[config.mk]
export PLATFORM = asap7
export DESIGN_NAME = ff_ga_sched_flat
export DESIGN_NICKNAME = d
export VERILOG_FILES = /design/src/rtl/ff_ga_sched_pkg.sv /design/src/rtl/ff_ga_sched_if.sv /design/src/rtl/ff_ga_sched_rr_arb.sv /design/src/rtl/ff_ga_sched.sv /design/src/flat_wrapper.sv
export SDC_FILE = /design/constraint.sdc
export NUM_CORES = 2
export LEC_CHECK = 0
export BUFFER_PORTS_ARGS = -buffer_cell BUFx4_ASAP7_75t_R
export CORE_MARGIN = 1.5
export CORE_UTILIZATION = 60
export CORNER = BC
export CTS_CLUSTER_SIZE = 25
export DETAILED_ROUTE_END_ITERATION = 16
export PLACE_DENSITY = 0.83
export REMOVE_ABC_BUFFERS = 1
export SLEW_MARGIN = 25
export SYNTH_ARGS = -nofsm -noshare
export SYNTH_HDL_FRONTEND = slang
export SYNTH_SLANG_ARGS = --single-unit
export TNS_END_PERCENT = 100
[constraint.sdc]
# times in ps, capacitances in fF
create_clock -name clk -period 530 [get_ports clk]
set_clock_uncertainty 15 [all_clocks]
set_input_delay 26.5 -clock clk [delete_from_list [all_inputs] [get_ports clk]]
set_output_delay 26.5 -clock clk [all_outputs]
set_load 0.5 [all_outputs]
[src/rtl/ff_ga_sched_pkg.sv]
// rtl/ff_ga_sched_pkg.sv - shared constants and types for the FF_GA command scheduler
package ff_ga_pkg;

    localparam logic [31:0] MATRIX_ADDR = 32'd0;
    localparam logic [31:0] VRT_ADDR    = 32'd1;
    localparam logic [31:0] RSLT_ADDR   = 32'd2;
    localparam logic [31:0] NOP_ADDR    = 32'd3;

    localparam int BEATS = 4;

    typedef enum logic {
        OP_LOAD_MATRIX = 1'b0,
        OP_VERTEX      = 1'b1
    } op_e;

    typedef logic [0:3][31:0] vec4_t;

    typedef enum logic [2:0] {
        S_IDLE,
        S_FILL,
        S_ISSUE,
        S_STREAM,
        S_LDEND,
        S_READ
    } state_e;

endpackage

[src/rtl/ff_ga_sched_if.sv]
// rtl/ff_ga_sched_if.sv - requester, FF_GA and result signals of the scheduler
interface ff_ga_sched_if #(
    parameter int NREQ = 2,
    parameter int W    = 32,
    parameter int IDW  = (NREQ > 1) ? $clog2(NREQ) : 1
);
    logic [NREQ-1:0]            req_valid;
    logic [NREQ-1:0]            req_ready;
    logic [NREQ-1:0]            req_op;
    logic [NREQ-1:0][0:3][W-1:0] req_data;

    logic [31:0]                ga_addr;
    logic [0:3][W-1:0]          ga_data_in;
    logic [0:3][W-1:0]          ga_data_out;
    logic                       ga_rdy;

    logic                       res_valid;
    logic                       res_ready;
    logic [0:3][W-1:0]          res_data;
    logic [IDW-1:0]             res_id;
    logic                       res_last;

    logic                       busy;

    modport master (
        input  req_valid, req_op, req_data, ga_data_out, ga_rdy, res_ready,
        output req_ready, ga_addr, ga_data_in, res_valid, res_data, res_id, res_last, busy
    );

    modport slave (
        output req_valid, req_op, req_data, ga_data_out, ga_rdy, res_ready,
        input  req_ready, ga_addr, ga_data_in, res_valid, res_data, res_id, res_last, busy
    );
endinterface

[src/rtl/ff_ga_sched_rr_arb.sv]
// rtl/ff_ga_sched_rr_arb.sv - round-robin arbiter; pointer moves past the winner on enabled grant
module rr_arb #(
    parameter int NREQ = 2,
    parameter int IDW  = 1
) (
    input  logic            clk,
    input  logic            rst,
    input  logic [NREQ-1:0] i_req,
    input  logic            i_en,
    output logic            o_hit,
    output logic [IDW-1:0]  o_gnt
);
    logic [IDW-1:0] r_ptr;
    logic [IDW:0]   w_idx;

    // One extra bit holds ptr+k before the modulo fold.
    always_comb begin
        o_hit = 1'b0;
        o_gnt = '0;
        w_idx = '0;
        for (int k = 0; k < NREQ; k++) begin
            w_idx = {1'b0, r_ptr} + (IDW + 1)'(k);
            if (w_idx >= (IDW + 1)'(NREQ)) begin
                w_idx = w_idx - (IDW + 1)'(NREQ);
            end
            if (!o_hit && i_req[w_idx[IDW-1:0]]) begin
                o_hit = 1'b1;
                o_gnt = w_idx[IDW-1:0];
            end
        end
    end

    always_ff @(posedge clk) begin
        if (!rst) begin
            r_ptr <= '0;
        end else if (i_en && o_hit) begin
            r_ptr <= (o_gnt == IDW'(NREQ - 1)) ? '0 : o_gnt + IDW'(1);
        end
    end
endmodule

[src/rtl/ff_ga_sched.sv]
// rtl/ff_ga_sched.sv - round-robin command scheduler sharing one FF_GA between requesters
module ff_ga_sched
    import ff_ga_pkg::*;
#(
    parameter int NREQ = 2,
    parameter int W    = 32
) (
    input  logic          clk,
    input  logic          rst,
    ff_ga_sched_if.master bus
);
    localparam int IDW = (NREQ > 1) ? $clog2(NREQ) : 1;

    state_e                  r_state;
    state_e                  w_next;
    logic [IDW-1:0]          r_gnt;
    op_e                     r_op;
    logic [1:0]              r_bcnt;
    logic [2:0]              r_scnt;
    logic [1:0]              r_rcnt;
    logic [1:0]              r_rbeat;
    logic                    r_res_full;
    logic [IDW-1:0]          r_res_id;
    logic [0:3][0:3][W-1:0]  r_in_buf;
    logic [0:3][0:3][W-1:0]  r_res_buf;

    logic                    w_arb_en;
    logic                    w_hit;
    logic [IDW-1:0]          w_gnt;
    logic                    w_accept;
    logic                    w_issue;
    logic                    w_res_fire;

    assign w_arb_en   = (r_state == S_IDLE);
    assign w_accept   = (r_state == S_FILL) && bus.req_valid[r_gnt];
    // A vertex may only start once its results have somewhere to land.
    assign w_issue    = (r_state == S_ISSUE) && bus.ga_rdy &&
                        ((r_op == OP_LOAD_MATRIX) || !r_res_full);
    assign w_res_fire = r_res_full && bus.res_ready;

    rr_arb #(
        .NREQ (NREQ),
        .IDW  (IDW)
    ) u_arb (
        .clk   (clk),
        .rst   (rst),
        .i_req (bus.req_valid),
        .i_en  (w_arb_en),
        .o_hit (w_hit),
        .o_gnt (w_gnt)
    );

    always_ff @(posedge clk) begin
        if (!rst) begin
            r_state <= S_IDLE;
        end else begin
            r_state <= w_next;
        end
    end

    always_comb begin
        w_next = r_state;
        case (r_state)
            S_IDLE:   if (w_hit) w_next = S_FILL;
            S_FILL:   if (w_accept && (r_bcnt == 2'(BEATS - 1))) w_next = S_ISSUE;
            S_ISSUE:  if (w_issue) w_next = S_STREAM;
            S_STREAM: if (r_scnt == 3'd3) w_next = (r_op == OP_VERTEX) ? S_READ : S_LDEND;
            S_LDEND:  w_next = S_IDLE;
            S_READ:   if (r_rcnt == 2'd3) w_next = S_IDLE;
            default:  w_next = S_IDLE;
        endcase
    end

    always_ff @(posedge clk) begin
        if (!rst) begin
            r_gnt      <= '0;
            r_op       <= OP_LOAD_MATRIX;
            r_bcnt     <= '0;
            r_scnt     <= '0;
            r_rcnt     <= '0;
            r_rbeat    <= '0;
            r_res_full <= 1'b0;
            r_res_id   <= '0;
            r_in_buf   <= '0;
            r_res_buf  <= '0;
        end else begin
            case (r_state)
                S_IDLE: begin
                    if (w_hit) begin
                        r_gnt  <= w_gnt;
                        r_op   <= op_e'(bus.req_op[w_gnt]);
                        r_bcnt <= '0;
                    end
                end
                S_FILL: begin
                    if (w_accept) begin
                        r_in_buf[r_bcnt] <= bus.req_data[r_gnt];
                        r_bcnt           <= r_bcnt + 2'd1;
                    end
                end
                S_ISSUE: begin
                    if (w_issue) begin
                        r_scnt <= '0;
                        r_rcnt <= '0;
                    end
                end
                S_STREAM: r_scnt <= r_scnt + 3'd1;
                S_READ: begin
                    r_res_buf[r_rcnt] <= bus.ga_data_out;
                    r_rcnt            <= r_rcnt + 2'd1;
                    if (r_rcnt == 2'd3) begin
                        r_res_full <= 1'b1;
                        r_res_id   <= r_gnt;
                        r_rbeat    <= '0;
                    end
                end
                default: ;
            endcase
            // READ never overlaps a drain: issue required an empty buffer.
            if (w_res_fire) begin
                r_rbeat <= r_rbeat + 2'd1;
                if (r_rbeat == 2'd3) begin
                    r_res_full <= 1'b0;
                end
            end
        end
    end

    always_comb begin
        bus.req_ready  = '0;
        bus.ga_addr    = NOP_ADDR;
        bus.ga_data_in = '0;
        case (r_state)
            S_FILL:  bus.req_ready[r_gnt] = 1'b1;
            S_ISSUE: begin
                if (w_issue) begin
                    bus.ga_addr = (r_op == OP_VERTEX) ? VRT_ADDR : MATRIX_ADDR;
                end
            end
            S_STREAM: begin
                bus.ga_data_in = r_in_buf[r_scnt[1:0]];
                if ((r_op == OP_VERTEX) && (r_scnt == 3'd3)) begin
                    bus.ga_addr = RSLT_ADDR;
                end
            end
            default: ;
        endcase
        bus.res_valid = r_res_full;
        bus.res_data  = r_res_buf[r_rbeat];
        bus.res_id    = r_res_id;
        bus.res_last  = r_res_full && (r_rbeat == 2'd3);
        bus.busy      = (r_state != S_IDLE) || r_res_full;
    end
endmodule

[src/flat_wrapper.sv]
// flat-port wrapper written by rule: the top's interface ports become plain ports
module ff_ga_sched_flat import ff_ga_pkg::*;
#(
    parameter int NREQ = 2,
    parameter int W    = 32
)
  (clk, rst, bus_req_valid, bus_req_op, bus_req_data, bus_ga_data_out, bus_ga_rdy, bus_res_ready, bus_req_ready, bus_ga_addr, bus_ga_data_in, bus_res_valid, bus_res_data, bus_res_id, bus_res_last, bus_busy);
  ff_ga_sched_if #(.NREQ(NREQ), .W(W)) bus_i ();
  input  logic clk;
  input  logic rst;
  input wire logic [$bits(bus_i.req_valid)-1:0] bus_req_valid;
  input wire logic [$bits(bus_i.req_op)-1:0] bus_req_op;
  input wire logic [$bits(bus_i.req_data)-1:0] bus_req_data;
  input wire logic [$bits(bus_i.ga_data_out)-1:0] bus_ga_data_out;
  input wire logic [$bits(bus_i.ga_rdy)-1:0] bus_ga_rdy;
  input wire logic [$bits(bus_i.res_ready)-1:0] bus_res_ready;
  output wire logic [$bits(bus_i.req_ready)-1:0] bus_req_ready;
  output wire logic [$bits(bus_i.ga_addr)-1:0] bus_ga_addr;
  output wire logic [$bits(bus_i.ga_data_in)-1:0] bus_ga_data_in;
  output wire logic [$bits(bus_i.res_valid)-1:0] bus_res_valid;
  output wire logic [$bits(bus_i.res_data)-1:0] bus_res_data;
  output wire logic [$bits(bus_i.res_id)-1:0] bus_res_id;
  output wire logic [$bits(bus_i.res_last)-1:0] bus_res_last;
  output wire logic [$bits(bus_i.busy)-1:0] bus_busy;
  assign bus_i.req_valid = bus_req_valid;
  assign bus_i.req_op = bus_req_op;
  assign bus_i.req_data = bus_req_data;
  assign bus_i.ga_data_out = bus_ga_data_out;
  assign bus_i.ga_rdy = bus_ga_rdy;
  assign bus_i.res_ready = bus_res_ready;
  assign bus_req_ready = bus_i.req_ready;
  assign bus_ga_addr = bus_i.ga_addr;
  assign bus_ga_data_in = bus_i.ga_data_in;
  assign bus_res_valid = bus_i.res_valid;
  assign bus_res_data = bus_i.res_data;
  assign bus_res_id = bus_i.res_id;
  assign bus_res_last = bus_i.res_last;
  assign bus_busy = bus_i.busy;
  ff_ga_sched #(.NREQ(NREQ), .W(W)) u_core (.clk(clk), .rst(rst), .bus(bus_i));
endmodule
==> results.toml <==
[sta]
rsz0062_at_grt = "no"
worst_slack_ps = 107
finalHoldViolations = 0
max_slew_margin_pct = -39.2
finalSetupViolCount = 0
finalMaxSlewViolations = 124
worstMarginPinSlew_ps = 446
fmax_ghz = 2.36
post-route-period-util_pct = 79.8
min_period_ps = 423

[worst_hold_path]
hp-class = "primary input to flop"
min-delay-start = "bus_req_data[123]"

[yosys]
ys_warn_count = 1
avgSynthCellArea_sq_um = 0.126
netlist_instances = 5855
seq_area_frac_synth_pct = 41.1
synth_seq_cells = 1041
synth.distinct_cells = 26
syn-cell-area_sq_um = 739

[detailed_routing]
drtPass1Iterations = 6
drc = 0
routed_via_density = 7.96
drt_iter0_drc = 1915
routed_wl_microns = 19700
vias = 62604
wire_per_inst_microns = 2.50
detail-route-antenna-nets = 0

[setup_path]
cp_data_required_time_ps = 489
start_kind = "flop"
timing.rr.start = "u_core.r_state[1]"
arrival_ps = 382
path_cells = "BUFx3 -> NAND2x1 -> OA211x2 -> OA21x2 -> BUFx4"
crit_type = "flop to output port"
worst-path-max-fanout = 52
cp_slowest_stage_delay_ps = 89
critPathTopFamily = "flip-flops"
cp-end-kind = "output port"
critPathLaunch = "u_core.r_scnt[1]"
cpMaxStageDelayCell = "DFFHQNx3"
crit_buf_inv = 2

[clock_network]
cts_buffers = 52
clock_latency_ps = 82
path_clk_slew_ps = 19
ctsResizeCount = 0
h-tree-depth = 2
cts_buffer_depth = 3
clk_root_buffer_cell = "BUFx8"
clkSinkCount = 1041
cts_tree = "done"

[die]
die_w_microns = 38.1
core_area_sq_um = 1220
die_h_microns = 38.1
die-area_sq_um = 1450
start_util_pct = 60.5
io_pins = 686
row_count = 129

[finish]
stdcell_count = 7869
utilization_pct = 74.5
final_common_cell = "BUFx2"
drive_above_1_share_pct = 54.4
finalNetCount = 7898
mostFrequentLayoutCells = "1420 x BUFx2, 1411 x OA211x2, 1160 x NAND2x1"
fillers = 4928
syn_to_final_growth_pct = 23.1
antenna_cells = 0

[grt]
gr-total-overflow = 0
globalRouteTotalUtil_pct = 15.1
grt_pass1_vias = 55348
grt_pass1_wl_microns = 29100
grt_start_max_net_pins = 168

[pwr]
power-per-cell-area_nw_per_um2 = 6740
leakage_nw = 648
vdd.ir_drop.worst_mv = 4.76

[place]
hpwl_microns = 10800
placedCellCount = 6355
pre_cts_slack_ps = 169
portBuffers = 655
routabilityCongestion = 0.576

[run_status]
violations = "slew limit"
status = "complete, but fails checks"

[job]
cap_violations = 0
flip-flops by register name, indices dropped and copies added, names as in the netlist:
name and count:
u_core.r_in_buf 512, u_core.r_res_buf 512, u_core.r_scnt 3, u_core.r_state 3
u_core.r_bcnt 2, u_core.r_rbeat 2, u_core.r_rcnt 2, u_core.bus.res_id 1
u_core.bus.res_valid 1, u_core.r_gnt 1, u_core.r_op 1, u_core.u_arb.r_ptr 1
routing by layer:
metal	vias up	routed length, microns	part of all wire [%]	global-route usage [%]
M1	23271	-	-	-
M2	33240	6360	32	35.0
M3	5478	9580	49	30.8
M4	599	3060	16	5.08
M5	14	633	3.2	2.87
M6	2	13	0.066	0
M7	-	5	0.025	0.0383
report_power, final:
group | internal, mW | leakage (nW) | switching [mW]
registers | 3.03 | 172 | 0.0426
logic | 0.454 | 452 | 0.322
clock network | 1.23 | 23.2 | 1.06
synthesized netlist by cell type:
master / number / area [sq um]
AND2x2: 131 / 11.5
AND3x1: 8 / 0.700
AND4x1: 3 / 0.306
AO21x1: 515 / 45.1
AO221x1: 1 / 0.146
AOI211x1: 2 / 0.350
AOI21x1: 7 / 0.816
BUFx2: 539 / 39.3
BUFx3: 43 / 3.76
BUFx4f: 12 / 1.40
BUFx6f: 13 / 1.90
DFFHQNx1: 1041 / 304
INVx1: 533 / 23.3
INVx2: 1 / 0.0583
NAND2x1: 1160 / 101
NAND2x2: 1 / 0.146
NOR2x1: 137 / 12.0
OA211x2: 1411 / 165
OA21x2: 144 / 14.7
OAI21x1: 4 / 0.467
OR2x2: 133 / 11.6
OR3x1: 6 / 0.525
OR4x1: 7 / 0.714
OR4x2: 1 / 0.117
OR5x1: 1 / 0.117
TIELOx1: 1 / 0.0437
kinds of logic (layout without fill, tap and decap cells):
kind of cell           Yosys count  count (layout)  synth area share, %
AO/OA/AOI/OAI                 2084            2084                 30.6
AND/OR/NAND/NOR               1588            1588                 18.8
buffers and inverters         1141            2803                 9.44
flip-flops                    1041            1041                 41.1
other                            1              30              0.00592
timing repair:
| item | in CTS | in global routing |
|---|---|---|
| hold buffers | 1291 | 127 |
| setup buffers | 0 | 0 |
| hold endpoints to repair | 1038 | 139 |
worst register-to-register path, delay by kind of cell, from the launching register on:
family                 cells  stage delay [ps]
buffers and inverters      3              120
AND/OR/NAND/NOR            2              108
AO/OA/AOI/OAI              1              101
flip-flops                 1               63
per-stage QoR:
stage               instance area [sq um]  total power, mW  hold slack, ps  setup TNS (ps)
CTS                                   899             6.08           -26.4               0
global placement                      782             3.69            34.5               0
global route                          909             6.23           0.281               0
floorplan                             694             3.61            11.0         -560028
detailed placement                    782             3.69            35.2               0
finish                                909             6.13            5.67               0
path summary, 6_finish.rpt:
path | endpoint | slack, ps | cells past startpoint
worst max-delay path | bus_ga_data_in[93] | 107 | 5
worst min-delay path | u_core.r_in_buf[379] | 6 | 5
worst max register to register | u_core.r_res_buf[349] | 114 | 6
worst min register to register | u_core.r_bcnt[1] | 36 | 2
area by class of cell:
type	instances	area (sq um)	share of cell area [%]
Sequential cell	1041	304	33.4
Inverter	534	23.5	2.58
Tap cell	323	9.42	1.04
Tie cell	30	1.31	0.144
Multi-Input combinational cell	3672	366	40.2
Timing Repair Buffer	2175	182	20.0
Clock inverter	11	0.860	0.0946
Clock buffer	83	22.8	2.51
(Power assumes the default switching activity.)
